<file path="src/rtl/adc_spi_responder_if.sv">
`timescale 1ns/1ps
`default_nettype none
// +--------------------------------------------------------------------------+
// | Module   : adc_spi_responder_if                                          |
// | Purpose  : SPI pin bundle between the AD7888 master driver and the       |
// |            converter (or its responder model).                           |
// | Signals  : i_spi_cs   - chip select, active low (master -> converter)    |
// |            i_spi_sclk - SPI clock (master -> converter)                  |
// |            i_spi_din  - converter DIN (master -> converter)              |
// |            o_spi_dout - converter DOUT (converter -> master)             |
// |            Directions are named from the converter's point of view.      |
// | Modports : master - drives CS/SCLK/DIN, reads DOUT                       |
// |            slave  - reads CS/SCLK/DIN, drives DOUT                       |
// | Revision : 1.0 - initial release                                         |
// +--------------------------------------------------------------------------+
interface adc_spi_responder_if;
   logic i_spi_cs;
   logic i_spi_sclk;
   logic i_spi_din;
   logic o_spi_dout;

   modport master (
      output i_spi_cs,
      output i_spi_sclk,
      output i_spi_din,
      input  o_spi_dout
   );

   modport slave (
      input  i_spi_cs,
      input  i_spi_sclk,
      input  i_spi_din,
      output o_spi_dout
   );
endinterface
`default_nettype wire

</file>
<file path="src/rtl/adc_spi_responder.sv">
`timescale 1ns/1ps
`default_nettype none
// +--------------------------------------------------------------------------+
// | Module   : adc_spi_responder                                             |
// | Purpose  : AD7888 serial-interface emulator. Oversamples the master's    |
// |            CS/SCLK/DIN on i_sclk, decodes the 8-bit control word and     |
// |            returns a 16-bit frame {4'b0000, sample[11:0]} MSB first.     |
// | Params   : SYNC_STAGES - synchronizer depth on the SPI pins (2..4)       |
// | Ports    : i_sclk        system clock (rising edge)                      |
// |            i_rst_n       asynchronous active-low reset                   |
// |            spi           SPI pins (slave modport)                        |
// |            i_sample_data 12-bit conversion value for o_channel           |
// |            o_channel     channel under conversion                        |
// |            o_ctrl_word   last complete control word                      |
// |            o_ctrl_valid  pulse when o_ctrl_word updates                  |
// |            o_frame_done  pulse after the 16th SCLK rising edge           |
// |            o_frame_err   pulse when CS rises before 16 rising edges      |
// |            o_busy        frame in progress (CS-fall to CS-rise detect)   |
// |            o_pwrdn       power-down status                               |
// | Macro    : ADC_RESP_PWRDN_EN - when defined, PM1:PM0=11 puts the model   |
// |            into power-down (frames return all zeros) until a control     |
// |            word with another PM value is committed.                      |
// | Revision : 1.0 - initial release                                         |
// +--------------------------------------------------------------------------+
module adc_spi_responder #(
   parameter int SYNC_STAGES = 2
) (
   input  logic                 i_sclk,
   input  logic                 i_rst_n,
   adc_spi_responder_if.slave   spi,
   input  logic [11:0]          i_sample_data,
   output logic [2:0]           o_channel,
   output logic [7:0]           o_ctrl_word,
   output logic                 o_ctrl_valid,
   output logic                 o_frame_done,
   output logic                 o_frame_err,
   output logic                 o_busy,
   output logic                 o_pwrdn
);

   localparam logic [1:0] c_st_idle      = 2'd0;
   localparam logic [1:0] c_st_shift     = 2'd1;
   localparam logic [1:0] c_st_done_wait = 2'd2;

   // ---------------------------------------------------------------------
   // Input synchronizers, edge-detect delay flops and registered events.
   // The CS chain resets low so a CS already held low when reset releases
   // never looks like a falling edge; a fresh CS rise/fall is required.
   // ---------------------------------------------------------------------
   logic [SYNC_STAGES-1:0] r_cs_sync;
   logic [SYNC_STAGES-1:0] r_sclk_sync;
   logic [SYNC_STAGES-1:0] r_din_sync;
   logic                   r_cs_d;
   logic                   r_sclk_d;
   logic                   r_din_d;
   logic                   r_cs_fall;
   logic                   r_cs_rise;
   logic                   r_sclk_rise;
   logic                   r_sclk_fall;

   always_ff @(posedge i_sclk or negedge i_rst_n) begin
      if (!i_rst_n) begin
         r_cs_sync   <= '0;
         r_sclk_sync <= '0;
         r_din_sync  <= '0;
         r_cs_d      <= 1'b0;
         r_sclk_d    <= 1'b0;
         r_din_d     <= 1'b0;
         r_cs_fall   <= 1'b0;
         r_cs_rise   <= 1'b0;
         r_sclk_rise <= 1'b0;
         r_sclk_fall <= 1'b0;
      end else begin
         r_cs_sync   <= {r_cs_sync[SYNC_STAGES-2:0],   spi.i_spi_cs};
         r_sclk_sync <= {r_sclk_sync[SYNC_STAGES-2:0], spi.i_spi_sclk};
         r_din_sync  <= {r_din_sync[SYNC_STAGES-2:0],  spi.i_spi_din};
         r_cs_d      <= r_cs_sync[SYNC_STAGES-1];
         r_sclk_d    <= r_sclk_sync[SYNC_STAGES-1];
         // DIN gets the same delay so it stays aligned with the SCLK events
         r_din_d     <= r_din_sync[SYNC_STAGES-1];
         r_cs_fall   <=  r_cs_d   & ~r_cs_sync[SYNC_STAGES-1];
         r_cs_rise   <= ~r_cs_d   &  r_cs_sync[SYNC_STAGES-1];
         r_sclk_rise <= ~r_sclk_d &  r_sclk_sync[SYNC_STAGES-1];
         r_sclk_fall <=  r_sclk_d & ~r_sclk_sync[SYNC_STAGES-1];
      end
   end

   // ---------------------------------------------------------------------
   // Frame engine
   // ---------------------------------------------------------------------
   logic [1:0]  r_state;
   logic [4:0]  r_bit_cnt;
   logic [15:0] r_tx_shift;
   logic [7:0]  r_rx_shift;
   logic [7:0]  r_ctrl_word;
   logic [2:0]  r_channel;
   logic        r_ctrl_valid;
   logic        r_frame_done;
   logic        r_frame_err;
   logic [15:0] w_load_word;
   logic        w_commit;

   // The 16th rising edge completes the frame; cs_rise in the same cycle wins.
   assign w_commit = (r_state == c_st_shift) && !r_cs_rise && r_sclk_rise &&
                     (r_bit_cnt == 5'd15);

`ifdef ADC_RESP_PWRDN_EN
   logic r_pwrdn;

   always_ff @(posedge i_sclk or negedge i_rst_n) begin
      if (!i_rst_n) begin
         r_pwrdn <= 1'b0;
      end else if (w_commit) begin
         r_pwrdn <= (r_rx_shift[1:0] == 2'b11);
      end
   end

   assign w_load_word = r_pwrdn ? 16'h0000 : {4'b0000, i_sample_data};
   assign o_pwrdn     = r_pwrdn;
`else
   assign w_load_word = {4'b0000, i_sample_data};
   assign o_pwrdn     = 1'b0;
`endif

   always_ff @(posedge i_sclk or negedge i_rst_n) begin
      if (!i_rst_n) begin
         r_state      <= c_st_idle;
         r_bit_cnt    <= 5'd0;
         r_tx_shift   <= 16'h0000;
         r_rx_shift   <= 8'h00;
         r_ctrl_word  <= 8'h00;
         r_channel    <= 3'd0;
         r_ctrl_valid <= 1'b0;
         r_frame_done <= 1'b0;
         r_frame_err  <= 1'b0;
      end else begin
         r_ctrl_valid <= w_commit;
         r_frame_done <= w_commit;
         r_frame_err  <= 1'b0;
         // ADD2..0 only takes effect for the following frame (AD7888 pipelining)
         if (w_commit) begin
            r_ctrl_word <= r_rx_shift;
            r_channel   <= r_rx_shift[5:3];
         end
         case (r_state)
            c_st_idle: begin
               if (r_cs_fall) begin
                  r_state    <= c_st_shift;
                  r_tx_shift <= w_load_word;
                  r_bit_cnt  <= 5'd0;
                  r_rx_shift <= 8'h00;
               end
            end
            c_st_shift: begin
               if (r_cs_rise) begin
                  r_state     <= c_st_idle;
                  r_frame_err <= 1'b1;
               end else if (r_sclk_rise) begin
                  // Only the first 8 bits are control; later DIN is don't-care
                  if (r_bit_cnt < 5'd8) begin
                     r_rx_shift <= {r_rx_shift[6:0], r_din_d};
                  end
                  r_bit_cnt <= r_bit_cnt + 5'd1;
                  if (r_bit_cnt == 5'd15) begin
                     r_state <= c_st_done_wait;
                  end
               end else if (r_sclk_fall && (r_bit_cnt != 5'd0)) begin
                  // A falling edge ahead of the first rising edge must not shift
                  r_tx_shift <= {r_tx_shift[14:0], 1'b0};
               end
            end
            c_st_done_wait: begin
               if (r_cs_rise) begin
                  r_state <= c_st_idle;
               end
            end
            default: begin
               r_state <= c_st_idle;
            end
         endcase
      end
   end

   assign spi.o_spi_dout = (r_state == c_st_shift) ? r_tx_shift[15] : 1'b0;
   assign o_busy         = (r_state != c_st_idle);
   assign o_ctrl_word    = r_ctrl_word;
   assign o_channel      = r_channel;
   assign o_ctrl_valid   = r_ctrl_valid;
   assign o_frame_done   = r_frame_done;
   assign o_frame_err    = r_frame_err;

endmodule
`default_nettype wire

</file>
<file path="src/flat_wrapper.sv">
// flat-port wrapper written by rule: the top's interface ports become plain ports
module adc_spi_responder_flat 
#(
   parameter int SYNC_STAGES = 2
)
  (i_sclk, i_rst_n, i_sample_data, o_channel, o_ctrl_word, o_ctrl_valid, o_frame_done, o_frame_err, o_busy, o_pwrdn, spi_i_spi_cs, spi_i_spi_sclk, spi_i_spi_din, spi_o_spi_dout);
  adc_spi_responder_if spi_i ();
  input  logic i_sclk;
  input  logic i_rst_n;
  input  logic [11:0] i_sample_data;
  output logic [2:0] o_channel;
  output logic [7:0] o_ctrl_word;
  output logic o_ctrl_valid;
  output logic o_frame_done;
  output logic o_frame_err;
  output logic o_busy;
  output logic o_pwrdn;
  input wire logic [$bits(spi_i.i_spi_cs)-1:0] spi_i_spi_cs;
  input wire logic [$bits(spi_i.i_spi_sclk)-1:0] spi_i_spi_sclk;
  input wire logic [$bits(spi_i.i_spi_din)-1:0] spi_i_spi_din;
  output wire logic [$bits(spi_i.o_spi_dout)-1:0] spi_o_spi_dout;
  assign spi_i.i_spi_cs = spi_i_spi_cs;
  assign spi_i.i_spi_sclk = spi_i_spi_sclk;
  assign spi_i.i_spi_din = spi_i_spi_din;
  assign spi_o_spi_dout = spi_i.o_spi_dout;
  adc_spi_responder #(.SYNC_STAGES(SYNC_STAGES)) u_core (.i_sclk(i_sclk), .i_rst_n(i_rst_n), .spi(spi_i), .i_sample_data(i_sample_data), .o_channel(o_channel), .o_ctrl_word(o_ctrl_word), .o_ctrl_valid(o_ctrl_valid), .o_frame_done(o_frame_done), .o_frame_err(o_frame_err), .o_busy(o_busy), .o_pwrdn(o_pwrdn));
endmodule
</file>
<file path="config.mk">
export PLATFORM = asap7
export DESIGN_NAME = adc_spi_responder_flat
export DESIGN_NICKNAME = d
export VERILOG_FILES = /design/src/rtl/adc_spi_responder_if.sv /design/src/rtl/adc_spi_responder.sv /design/src/flat_wrapper.sv
export SDC_FILE = /design/constraint.sdc
export NUM_CORES = 1
export LEC_CHECK = 0
export BUFFER_PORTS_ARGS = -buffer_cell BUFx3_ASAP7_75t_R
export CELL_PAD_IN_SITES_DETAIL_PLACEMENT = 1
export CELL_PAD_IN_SITES_GLOBAL_PLACEMENT = 1
export CORE_MARGIN = 1
export CORE_UTILIZATION = 40
export CORNER = BC
export CTS_CLUSTER_SIZE = 16
export DETAILED_ROUTE_END_ITERATION = 7
export PLACE_DENSITY = 0.75
export SYNTH_ARGS = -nofsm -noshare
export SYNTH_HDL_FRONTEND = slang
export SYNTH_SLANG_ARGS = --single-unit
</file>
<file path="constraint.sdc">
# times in ps, capacitances in fF
create_clock -name i_sclk -period 300 [get_ports i_sclk]
set_input_delay 30 -clock i_sclk [delete_from_list [all_inputs] [get_ports i_sclk]]
set_output_delay 30 -clock i_sclk [all_outputs]
set_load 1 [all_outputs]
</file>
==> run summary, run 1 <==
Post-CTS sizing - 0
Status - complete, but fails checks
Buffer depth of the longest clock path - 2
Endpoints failing setup - 0
Most numerous cell in the Yosys netlist - DFFASRHQNx1
Minimum clock period - 210.8 ps
Register area - 20.47 µm²
Pins Over Slew Limit - 0
1st-iter DRT viols - 46
Synth area leaders - DFFASRHQNx1 58%, OAI22x1 10%, OA22x2 4.6%
RSZ-0062 raised after global routing - false
Yosys top cell by area - DFFASRHQNx1
Top_reg_cell synth - DFFASRHQNx1
LEAKAGE - 0.01724 µW
CTS tree - built
Ys Warns - 1
Cells on worst reg2reg path - 5
Routed Antenna Nets - 0
Routed WL - 555 µm
Critical path launch point type - register
Slew @ Worst Pin - 131.8 ps
GP Congestion - 0.5196
Synth Area per Inst - 0.1710 µm²
WHS - -2.315 ps
Cts bufs inserted - 5
WP depth - 5
CP bufs+invs - 2
Synth Register Bits - 54
Synth Cell Area - 35.07 µm²
Ant. Diodes - 0
Final net count - 309
Residual DRC count - 0
Core region area - 85.26 µm²
CP required - 328 ps
Rows - 34
Largest net degree at the start of global routing - 55
VDD IR max - 3271 µV
Clock sink count - 54
DRT Pass-1 Iters - 3
Setup_tns - 0 ps
Routed via count - 2097
PortBufs - 32
Multi-input logic area - 11.52 µm²
Area growth, synth to finish - 20.17%
DR WL/cell - 1.546 µm
Post-CTS setup buffers - 0
F_max - 4.744 GHz
Critical Path Slowest Stage Cell - DFFASRHQNx1
Asr flop ratio synth - 100.0%
M4 wire length - 36 µm
Hold_buf cts - 7
Crit path DAT - 239 ps
Die Span Y - 11.36 µm
Crit end category - register
Skew-Pair Late Insertion Delay - 42 ps
Hold Vio Cnt, Final - 4
Synth Instances - 205
Die ar. - 129.1 µm²
Crit path launch - u_core.r_state[0]
Worst-path fanout max - 14
DR WL M3 - 274 µm
Vias in the first global route - 2094
Total track usage - 5.623%
Fillers - 575
HP Class - input port to asynchronous set/reset pin
Synth top area share - 58.38%
H-tree levels - 2
Initial Util - 41.13%
Gr ovfl total - 0
Slew headroom - 58.81%
Seq/Total Area, Yosys - 58.38%
Vias/cell - 5.841
Wl on M2 - 220 µm
Max stage delay on crit path - 62 ps
Worst path top cell family by delay - flip-flops
Critical path class - register to register
Layout cell share with drive strength beyond 1 - 27.84%
Synth cell types - 30
Critical R2R Launch - u_core.r_state[0]
Violated checks - hold timing
Cells along the critical path - INVx3 -> AND2x2 -> AOI21x1 -> BUFx10 -> OAI22x1
Clock root cell - BUFx2
Max-cap viol count - 0
Tcrit/Tclk final - 70.26%
Layout Utilization - 49.42%
Register clock-pin slew on the reported worst setup and hold paths - 33 ps
# IOs - 34
Worst clock skew - 5.030 ps
First-pass GRT wire length - 919 µm
Leading cell types by count after synthesis - 54 x DFFASRHQNx1, 34 x INVx1, 24 x OAI22x1, 11 x OA21x2, 11 x OA22x2
Dpl hpwl - 399.6 µm
Die W - 11.36 µm
Power Dens Cells - 14110 mW/mm²
[through the flow]
stage          instances  hold WS (ps)  instance area, µm²  power [µW]  setup slack, ps
6_report             359        -2.315               42.14       594.7            89.21
4_1_cts              358         4.538               41.93       598.9            84.01
3_3_place_gp         345         30.16               40.88       482.5            90.68
2_1_floorplan        258         13.10               37.38       461.0            112.4
3_5_place_dp         345         30.22               40.88       485.2            88.02
5_1_grt              359         1.301               42.14       616.2            85.07
[flip-flops by register name, summed over array words and instances, names as in the netlist, 2 cells and up]
name	flops
u_core.r_tx_shift	16
u_core.r_rx_shift	8
u_core.o_ctrl_word	6
u_core.r_bit_cnt	5
u_core.o_channel	2
u_core.r_cs_sync	2
u_core.r_din_sync	2
u_core.r_sclk_sync	2
u_core.r_state	2
[routing by layer]
metal	global-route usage, %	vias to the layer above	part of all wire [%]
M1	-	797	-
M2	12.17	1201	40
M3	11.34	76	49
M4	2.140	23	6.5
M5	1.954	0	4.1
M6	0	0	0
M7	0	-	0
[report_power, final]
| group | internal [µW] | total, µW | switching [µW] |
|---|---|---|---|
| Clock | 37.9 | 115 | 77.2 |
| Combinational | 78.5 | 169 | 90.0 |
| Sequential | 262 | 311 | 49.6 |
| Total | 378 | 595 | 217 |
[placed cells by master (no fill, tap or decap), drive strengths merged]
master	instances
NAND2	12
AND3	5
NOR2	7
OA211	1
BUF	47
TIELO	1
OAI22	24
OR2	1
INV	36
AND2	4
AO21	5
OA21	11
OR3	5
AND5	1
TIEHI	54
NOR3	1
AND4	1
DFFASRHQN	54
AOI21	1
OA22	11
OAI21	5
OR4	3
OR5	1
[final timing paths]
check / to / slack (ps)
worst max register to register: u_core.r_tx_shift[14] / 89
worst min register to register: u_core.r_cs_sync[1] / 30
max in group asynchronous: u_core.r_rx_shift[0] / 265
worst max-delay path: u_core.r_tx_shift[14] / 89
min in group i_sclk: u_core.r_tx_shift[7] / 5
worst min-delay path: u_core.o_ctrl_word[2] / -2
[cell type report]
cell class,instances,share of cell area [%]
timing repair buffer,41,8.547
clock buffer,6,1.280
sequential,54,48.58
inverter,36,3.841
multi-input combinational,99,27.34
tap,68,4.706
tie,55,5.709
[cells by family (layout without fill, tap and decap cells)]
logic type,count (synthesis),in the layout,synth area share [%]
compound gates,58,58,21.33
buf+inv,50,83,8.524
other cells,2,55,0.2495
simple gates,41,41,11.52
flops,54,54,58.38
Note: power is estimated with default switching activity, not from simulation.
==> run 2, diff against run 1 <==
PLACE_DENSITY = 0.77   (was 0.75)
clock period = 190 ps   (was 300 ps; I/O delays follow)
==> run 2 against run 1 <==
Effect of this change:
- the run still ends with hold timing unresolved
- core utilization rose by 3.2 points
- setup slack got worse by 85 ps
- non-clock buffer count rose by 32
- power rose by 66%
- critical path depth fell by 1
- die area did not move
- via count rose by 9.9%
- clock power rose by 56%
- largest cell class unchanged
- highest routed layer unchanged
- clock skew fell by 0.092 ps
- maximum frequency rose by 13%
- cell area rose by 6.6%
- routed wire length rose by 13%
==> run summary, run 2 (synthesis results as in run 1) <==
Status - complete, but fails checks
Violated checks - hold timing
H-tree levels - 2
Flop pwr share - 48.1%
Critical path launch point type - register
Area after DPL - 41.73 µm²
Post-CTS sizing - 0
Rows - 34
PortBufs - 32
Pre-CTS setup slack - -1.692 ps
Comb power frac - 33.7%
Vias in the first global route - 2215
Area growth, synth to finish - 28.07%
Routed Antenna Nets - 0
Power Dens Cells - 21940 mW/mm²
Layout cell share with drive strength beyond 1 - 35.28%
Cells on worst reg2reg path - 4
Die W - 11.36 µm
GP Congestion - 0.5369
Biggest register - u_core.r_tx_shift
1st-iter DRT viols - 36
HP Class - input port to asynchronous set/reset pin
Most frequent cells in the layout - 54 x DFFASRHQNx1, 54 x TIEHIx1, 48 x BUFx3, 34 x INVx1, 30 x BUFx2
Hold Vio Cnt, Final - 3
Core region area - 85.26 µm²
DRT Pass-1 Iters - 2
# IOs - 34
Setup_tns - 0 ps
Largest register FFs - 16
Tcrit/Tclk final - 97.85%
Clock root cell - BUFx2
Pint - 624.0 µW
Placed insts - 354
Slew headroom - 59.26%
Minimum clock period - 185.9 ps
Gr ovfl total - 0
Worst clock skew - 4.937 ps
Cts bufs inserted - 5
First-pass GRT wire length - 1029 µm
Skew-Pair Late Insertion Delay - 42 ps
DR WL/cell - 1.586 µm
M3 GRT Util - 12.57%
Slew @ Worst Pin - 130.4 ps
M4 Use GR - 2.172%
Total track usage - 6.250%
CP required - 218 ps
F_max - 5.379 GHz
Fin worst setup slack - 4.076 ps
Cells along the critical path - OR4x1 -> OR3x2 -> NOR3x1 -> OA21x2
Worst reg2reg setup slack - 4 ps
VDD IR max - 6444 µV
WHS - -1.654 ps
Clock sink count - 54
Dpl hpwl - 425.6 µm
Sw Pwr - 361.1 µW
Register area - 20.47 µm²
Critical Path Slowest Stage Cell - DFFASRHQNx1
Ant. Diodes - 0
Critical path class - register to register
Multi-input logic area - 11.68 µm²
Endpoints failing setup - 0
Final Non-Filler Cells - 394
Pins Over Slew Limit - 0
Vias/cell - 5.848
Die ar. - 129.1 µm²
Fillers - 585
Register clock-pin slew on the reported worst setup and hold paths - 32 ps
Routed via count - 2304
Initial Util - 41.13%
Worst-path fanout max - 8
Clock share of power - 18.2%
Routed WL - 625 µm
GRT Max-Usage Layer - M2
LEAKAGE - 0.01975 µW
Die Span Y - 11.36 µm
Layout Utilization - 52.67%
Residual DRC count - 0
Crit end category - register
Final net count - 342
Switching Fraction - 36.66%
Max stage delay on crit path - 52 ps
Buffer depth of the longest clock path - 2
Finished Cell Area - 44.91 µm²
Max-cap viol count - 0
CTS tree - built
M2 Use GR - 13.87%
Crit path DAT - 214 ps
Largest net degree at the start of global routing - 55
run 2: changes by cell type in the layout (fill, tap and decap cells not counted):
cell / delta
BUFx2: +18
BUFx3: +15
BUFx6f: +2
BUFx10: -1
BUFx8: -1
INVx3: +1
NOR3x1: +1
run 2: per-stage QoR:
| stage | hold slack (ps) | power, µW |
|---|---|---|
| final | -1.654 | 985.1 |
| after detailed placement | 19.22 | 783.9 |
| after global placement | 19.16 | 778.7 |
| after CTS | 2.744 | 975.2 |
| after global routing | 1.077 | 1022 |
| after floorplan | 2.097 | 727.9 |
run 2: final timing paths:
path / startpoint / end
min in group i_sclk: spi_i_spi_sclk / u_core.r_sclk_sync[0]
setup reg to reg: u_core.r_bit_cnt[3] / u_core.o_ctrl_word[0]
max in group asynchronous: i_rst_n / u_core.r_bit_cnt[1]
hold / removal: i_rst_n / u_core.o_ctrl_word[2]
setup / recovery: u_core.r_bit_cnt[3] / u_core.o_ctrl_word[0]
hold reg to reg: u_core.r_din_sync[1] / u_core.r_din_d
run 2: power by group through the flow:
stage | clock [µW] | sequential, µW | combinational [µW]
final | 179 | 474 | 332
after global routing | 196 | 479 | 348
after CTS | 184 | 474 | 316
after detailed placement | 0 | 488 | 296
after global placement | 0 | 487 | 292
after floorplan | 0 | 485 | 243
run 2: layout make-up:
cell class	instances	share of cell area [%]
timing repair buffer	73	13.73
sequential	54	45.58
tie	55	5.357
multi-input combinational	100	26.01
clock inverter	1	0.1623
clock buffer	7	1.136
tap	68	4.416
inverter	36	3.604
run 2: worst max-delay path, delay by kind of cell (launching register included):
family	cells	cell delay, ps
simple gates	3	96
flops	1	52
compound gates	1	23
run 2: metal layers:
metal / vias to the layer above / share of wire, % / routed length [µm]
M7: - / 0 / 0
M6: 0 / 0 / 0
M5: 0 / 3.5 / 22
M4: 22 / 7.2 / 45
M3: 94 / 52 / 323
M2: 1321 / 38 / 235
M1: 867 / - / -
run 2: what timing repair did:
item	CTS	global route
hold buffers	23	0
endpoints found under the setup margin	8	21
setup buffers	1	7
gates cloned	0	1
hold endpoints to repair	69	0
pin swaps	0	0
==> run 3, diff against run 2 <==
CORE_UTILIZATION = 43   (was 40)
PLACE_DENSITY = 0.82   (was 0.77)
==> run 3 against run 2 <==
Effect of this change:
- sequential cell count stayed put
- cell area is 0.13% higher
- clock skew is 0.78 ps higher
- critical path depth is 1 higher
- highest routed layer unchanged
- sequential share of layout area is 0.059 points lower
- global-route usage is 0.24 points higher
- cell count is 0.25% lower
- via count is 1.1% lower
- sequential power hardly changed
- worst hold slack better by 4.8 ps
- critical endpoint unchanged
- clock power is 10% higher
- the flow now finishes without violations
==> run summary, run 3 (synthesis results as in run 1) <==
Status - complete, no violations
Worst clock skew - 5.717 ps
Clock sink count - 54
Fillers - 540
Pins Over Slew Limit - 0
Comb power frac - 32.2%
Layout Utilization - 56.30%
Die W - 11.03 µm
GP Congestion - 0.5093
Most frequent cells in the layout - 54 x DFFASRHQNx1, 54 x TIEHIx1, 47 x BUFx3, 34 x INVx1, 30 x BUFx2
HP Class - input port to asynchronous set/reset pin
Pre-CTS setup slack - 9.486 ps
Ant. Diodes - 0
Skew-Pair Late Insertion Delay - 45 ps
Layout cell share with drive strength beyond 1 - 35.78%
Switching Fraction - 37.90%
Pint - 614.8 µW
H-tree levels - 2
Cts bufs inserted - 5
Total track usage - 6.494%
1st-iter DRT viols - 70
Vias in the first global route - 2280
Core region area - 79.87 µm²
Routed via count - 2279
LEAKAGE - 0.02004 µW
Vias/cell - 5.799
Final Non-Filler Cells - 393
DRT Pass-1 Iters - 2
Die ar. - 121.7 µm²
Crit end category - register
CTS tree - built
Residual DRC count - 0
Initial Util - 43.90%
Max stage delay on crit path - 52 ps
M4 Use GR - 2.004%
Register clock-pin slew on the reported worst setup and hold paths - 40 ps
Die Span Y - 11.03 µm
Largest net degree at the start of global routing - 49
Flop pwr share - 47.9%
Clock share of power - 19.9%
GRT Max-Usage Layer - M3
Worst path top cell family by delay - simple AND/OR/NAND/NOR gates
CP required - 223 ps
RSZ-0062 raised after global routing - false
F_max - 5.493 GHz
Placed insts - 354
DR WL/cell - 1.545 µm
Multi-input logic area - 11.52 µm²
M2 Use GR - 13.19%
Biggest register - u_core.r_tx_shift
First-pass GRT wire length - 1028 µm
Power Dens Cells - 22020 mW/mm²
Largest register FFs - 16
Buffer depth of the longest clock path - 2
Tcrit/Tclk final - 95.81%
Fin worst setup slack - 7.954 ps
Cells along the critical path - OR4x1 -> OR3x2 -> NOR3x2 -> BUFx6f -> OA21x2
Worst-path fanout max - 10
Max-cap viol count - 0
M3 GRT Util - 13.86%
Dpl hpwl - 426.9 µm
Routed WL - 607 µm
Slew @ Worst Pin - 110.5 ps
PortBufs - 32
CP bufs+invs - 1
Critical path class - register to register
Routed Antenna Nets - 0
Critical Path Slowest Stage Cell - DFFASRHQNx1
Clock root cell - BUFx2
VDD IR max - 5376 µV
Gr ovfl total - 0
Register area - 20.47 µm²
# IOs - 34
Endpoints failing setup - 0
Area growth, synth to finish - 28.23%
Minimum clock period - 182.0 ps
Slew headroom - 65.48%
Sw Pwr - 375.3 µW
Critical path launch point type - register
Final net count - 343
Setup_tns - 0 ps
Rows - 33
Hold Vio Cnt, Final - 0
Crit path DAT - 215 ps
Post-CTS sizing - 0
-- run 3: final timing paths --
check / from / end / slack, ps / cells past startpoint
max in group asynchronous: i_rst_n / u_core.o_ctrl_word[7] / 128 / 4
min in group i_sclk: i_sample_data[4] / u_core.r_tx_shift[4] / 4 / 5
worst max register to register: u_core.r_bit_cnt[3] / u_core.o_ctrl_word[0] / 8 / 5
worst min-delay path: i_rst_n / u_core.r_rx_shift[3] / 3 / 3
worst max-delay path: u_core.r_bit_cnt[3] / u_core.o_ctrl_word[0] / 8 / 5
worst min register to register: u_core.r_din_d / u_core.r_rx_shift[0] / 31 / 1
-- run 3: through the flow --
stage	power, µW	hold slack, ps	area (µm²)
2_1_floorplan	727.9	2.097	37.38
3_3_place_gp	783.9	19.19	41.84
3_5_place_dp	789.3	19.22	41.84
4_1_cts	997.3	2.235	44.41
5_1_grt	1028	0.7673	44.96
6_report	990.1	3.183	44.96
-- run 3: power by group through the flow --
| stage | Sequential, µW | Clock, µW | Combinational, µW |
|---|---|---|---|
| 3_5_place_dp | 486 | 0 | 303 |
| 5_1_grt | 479 | 212 | 336 |
| 6_report | 474 | 197 | 319 |
| 4_1_cts | 474 | 204 | 319 |
| 3_3_place_gp | 484 | 0 | 300 |
| 2_1_floorplan | 485 | 0 | 243 |
-- run 3: area by class of cell --
class                           count  share of cell area, %
Clock inverter                      3                 0.6485
Timing Repair Buffer               75                  14.17
Clock buffer                        5                 0.8106
Tap cell                           66                  4.280
Tie cell                           55                  5.350
Inverter                           36                  3.599
Sequential cell                    54                  45.53
Multi-Input combinational cell     99                  25.62
-- run 3: repair_timing --
action                     4_1_cts  5_1_grt
hold buffers                    25        0
hold endpoints to repair        69        0
setup endpoints to repair        1       16
setup buffers                    1        5
pin swaps                        0        1
-- run 3: worst register-to-register path, delay by kind of cell (launching register included) --
family / cells / stage delay [ps]
buffers and inverters: 1 / 19
AND/OR/NAND/NOR: 3 / 80
AO/OA/AOI/OAI: 1 / 20
flip-flops: 1 / 52
-- run 3: metal layers --
layer | part of all wire, % | routed length (µm)
M2 | 37 | 223
M3 | 52 | 316
M4 | 6.3 | 38
M5 | 4.6 | 28
M6 | 0 | 0
M7 | 0 | 0
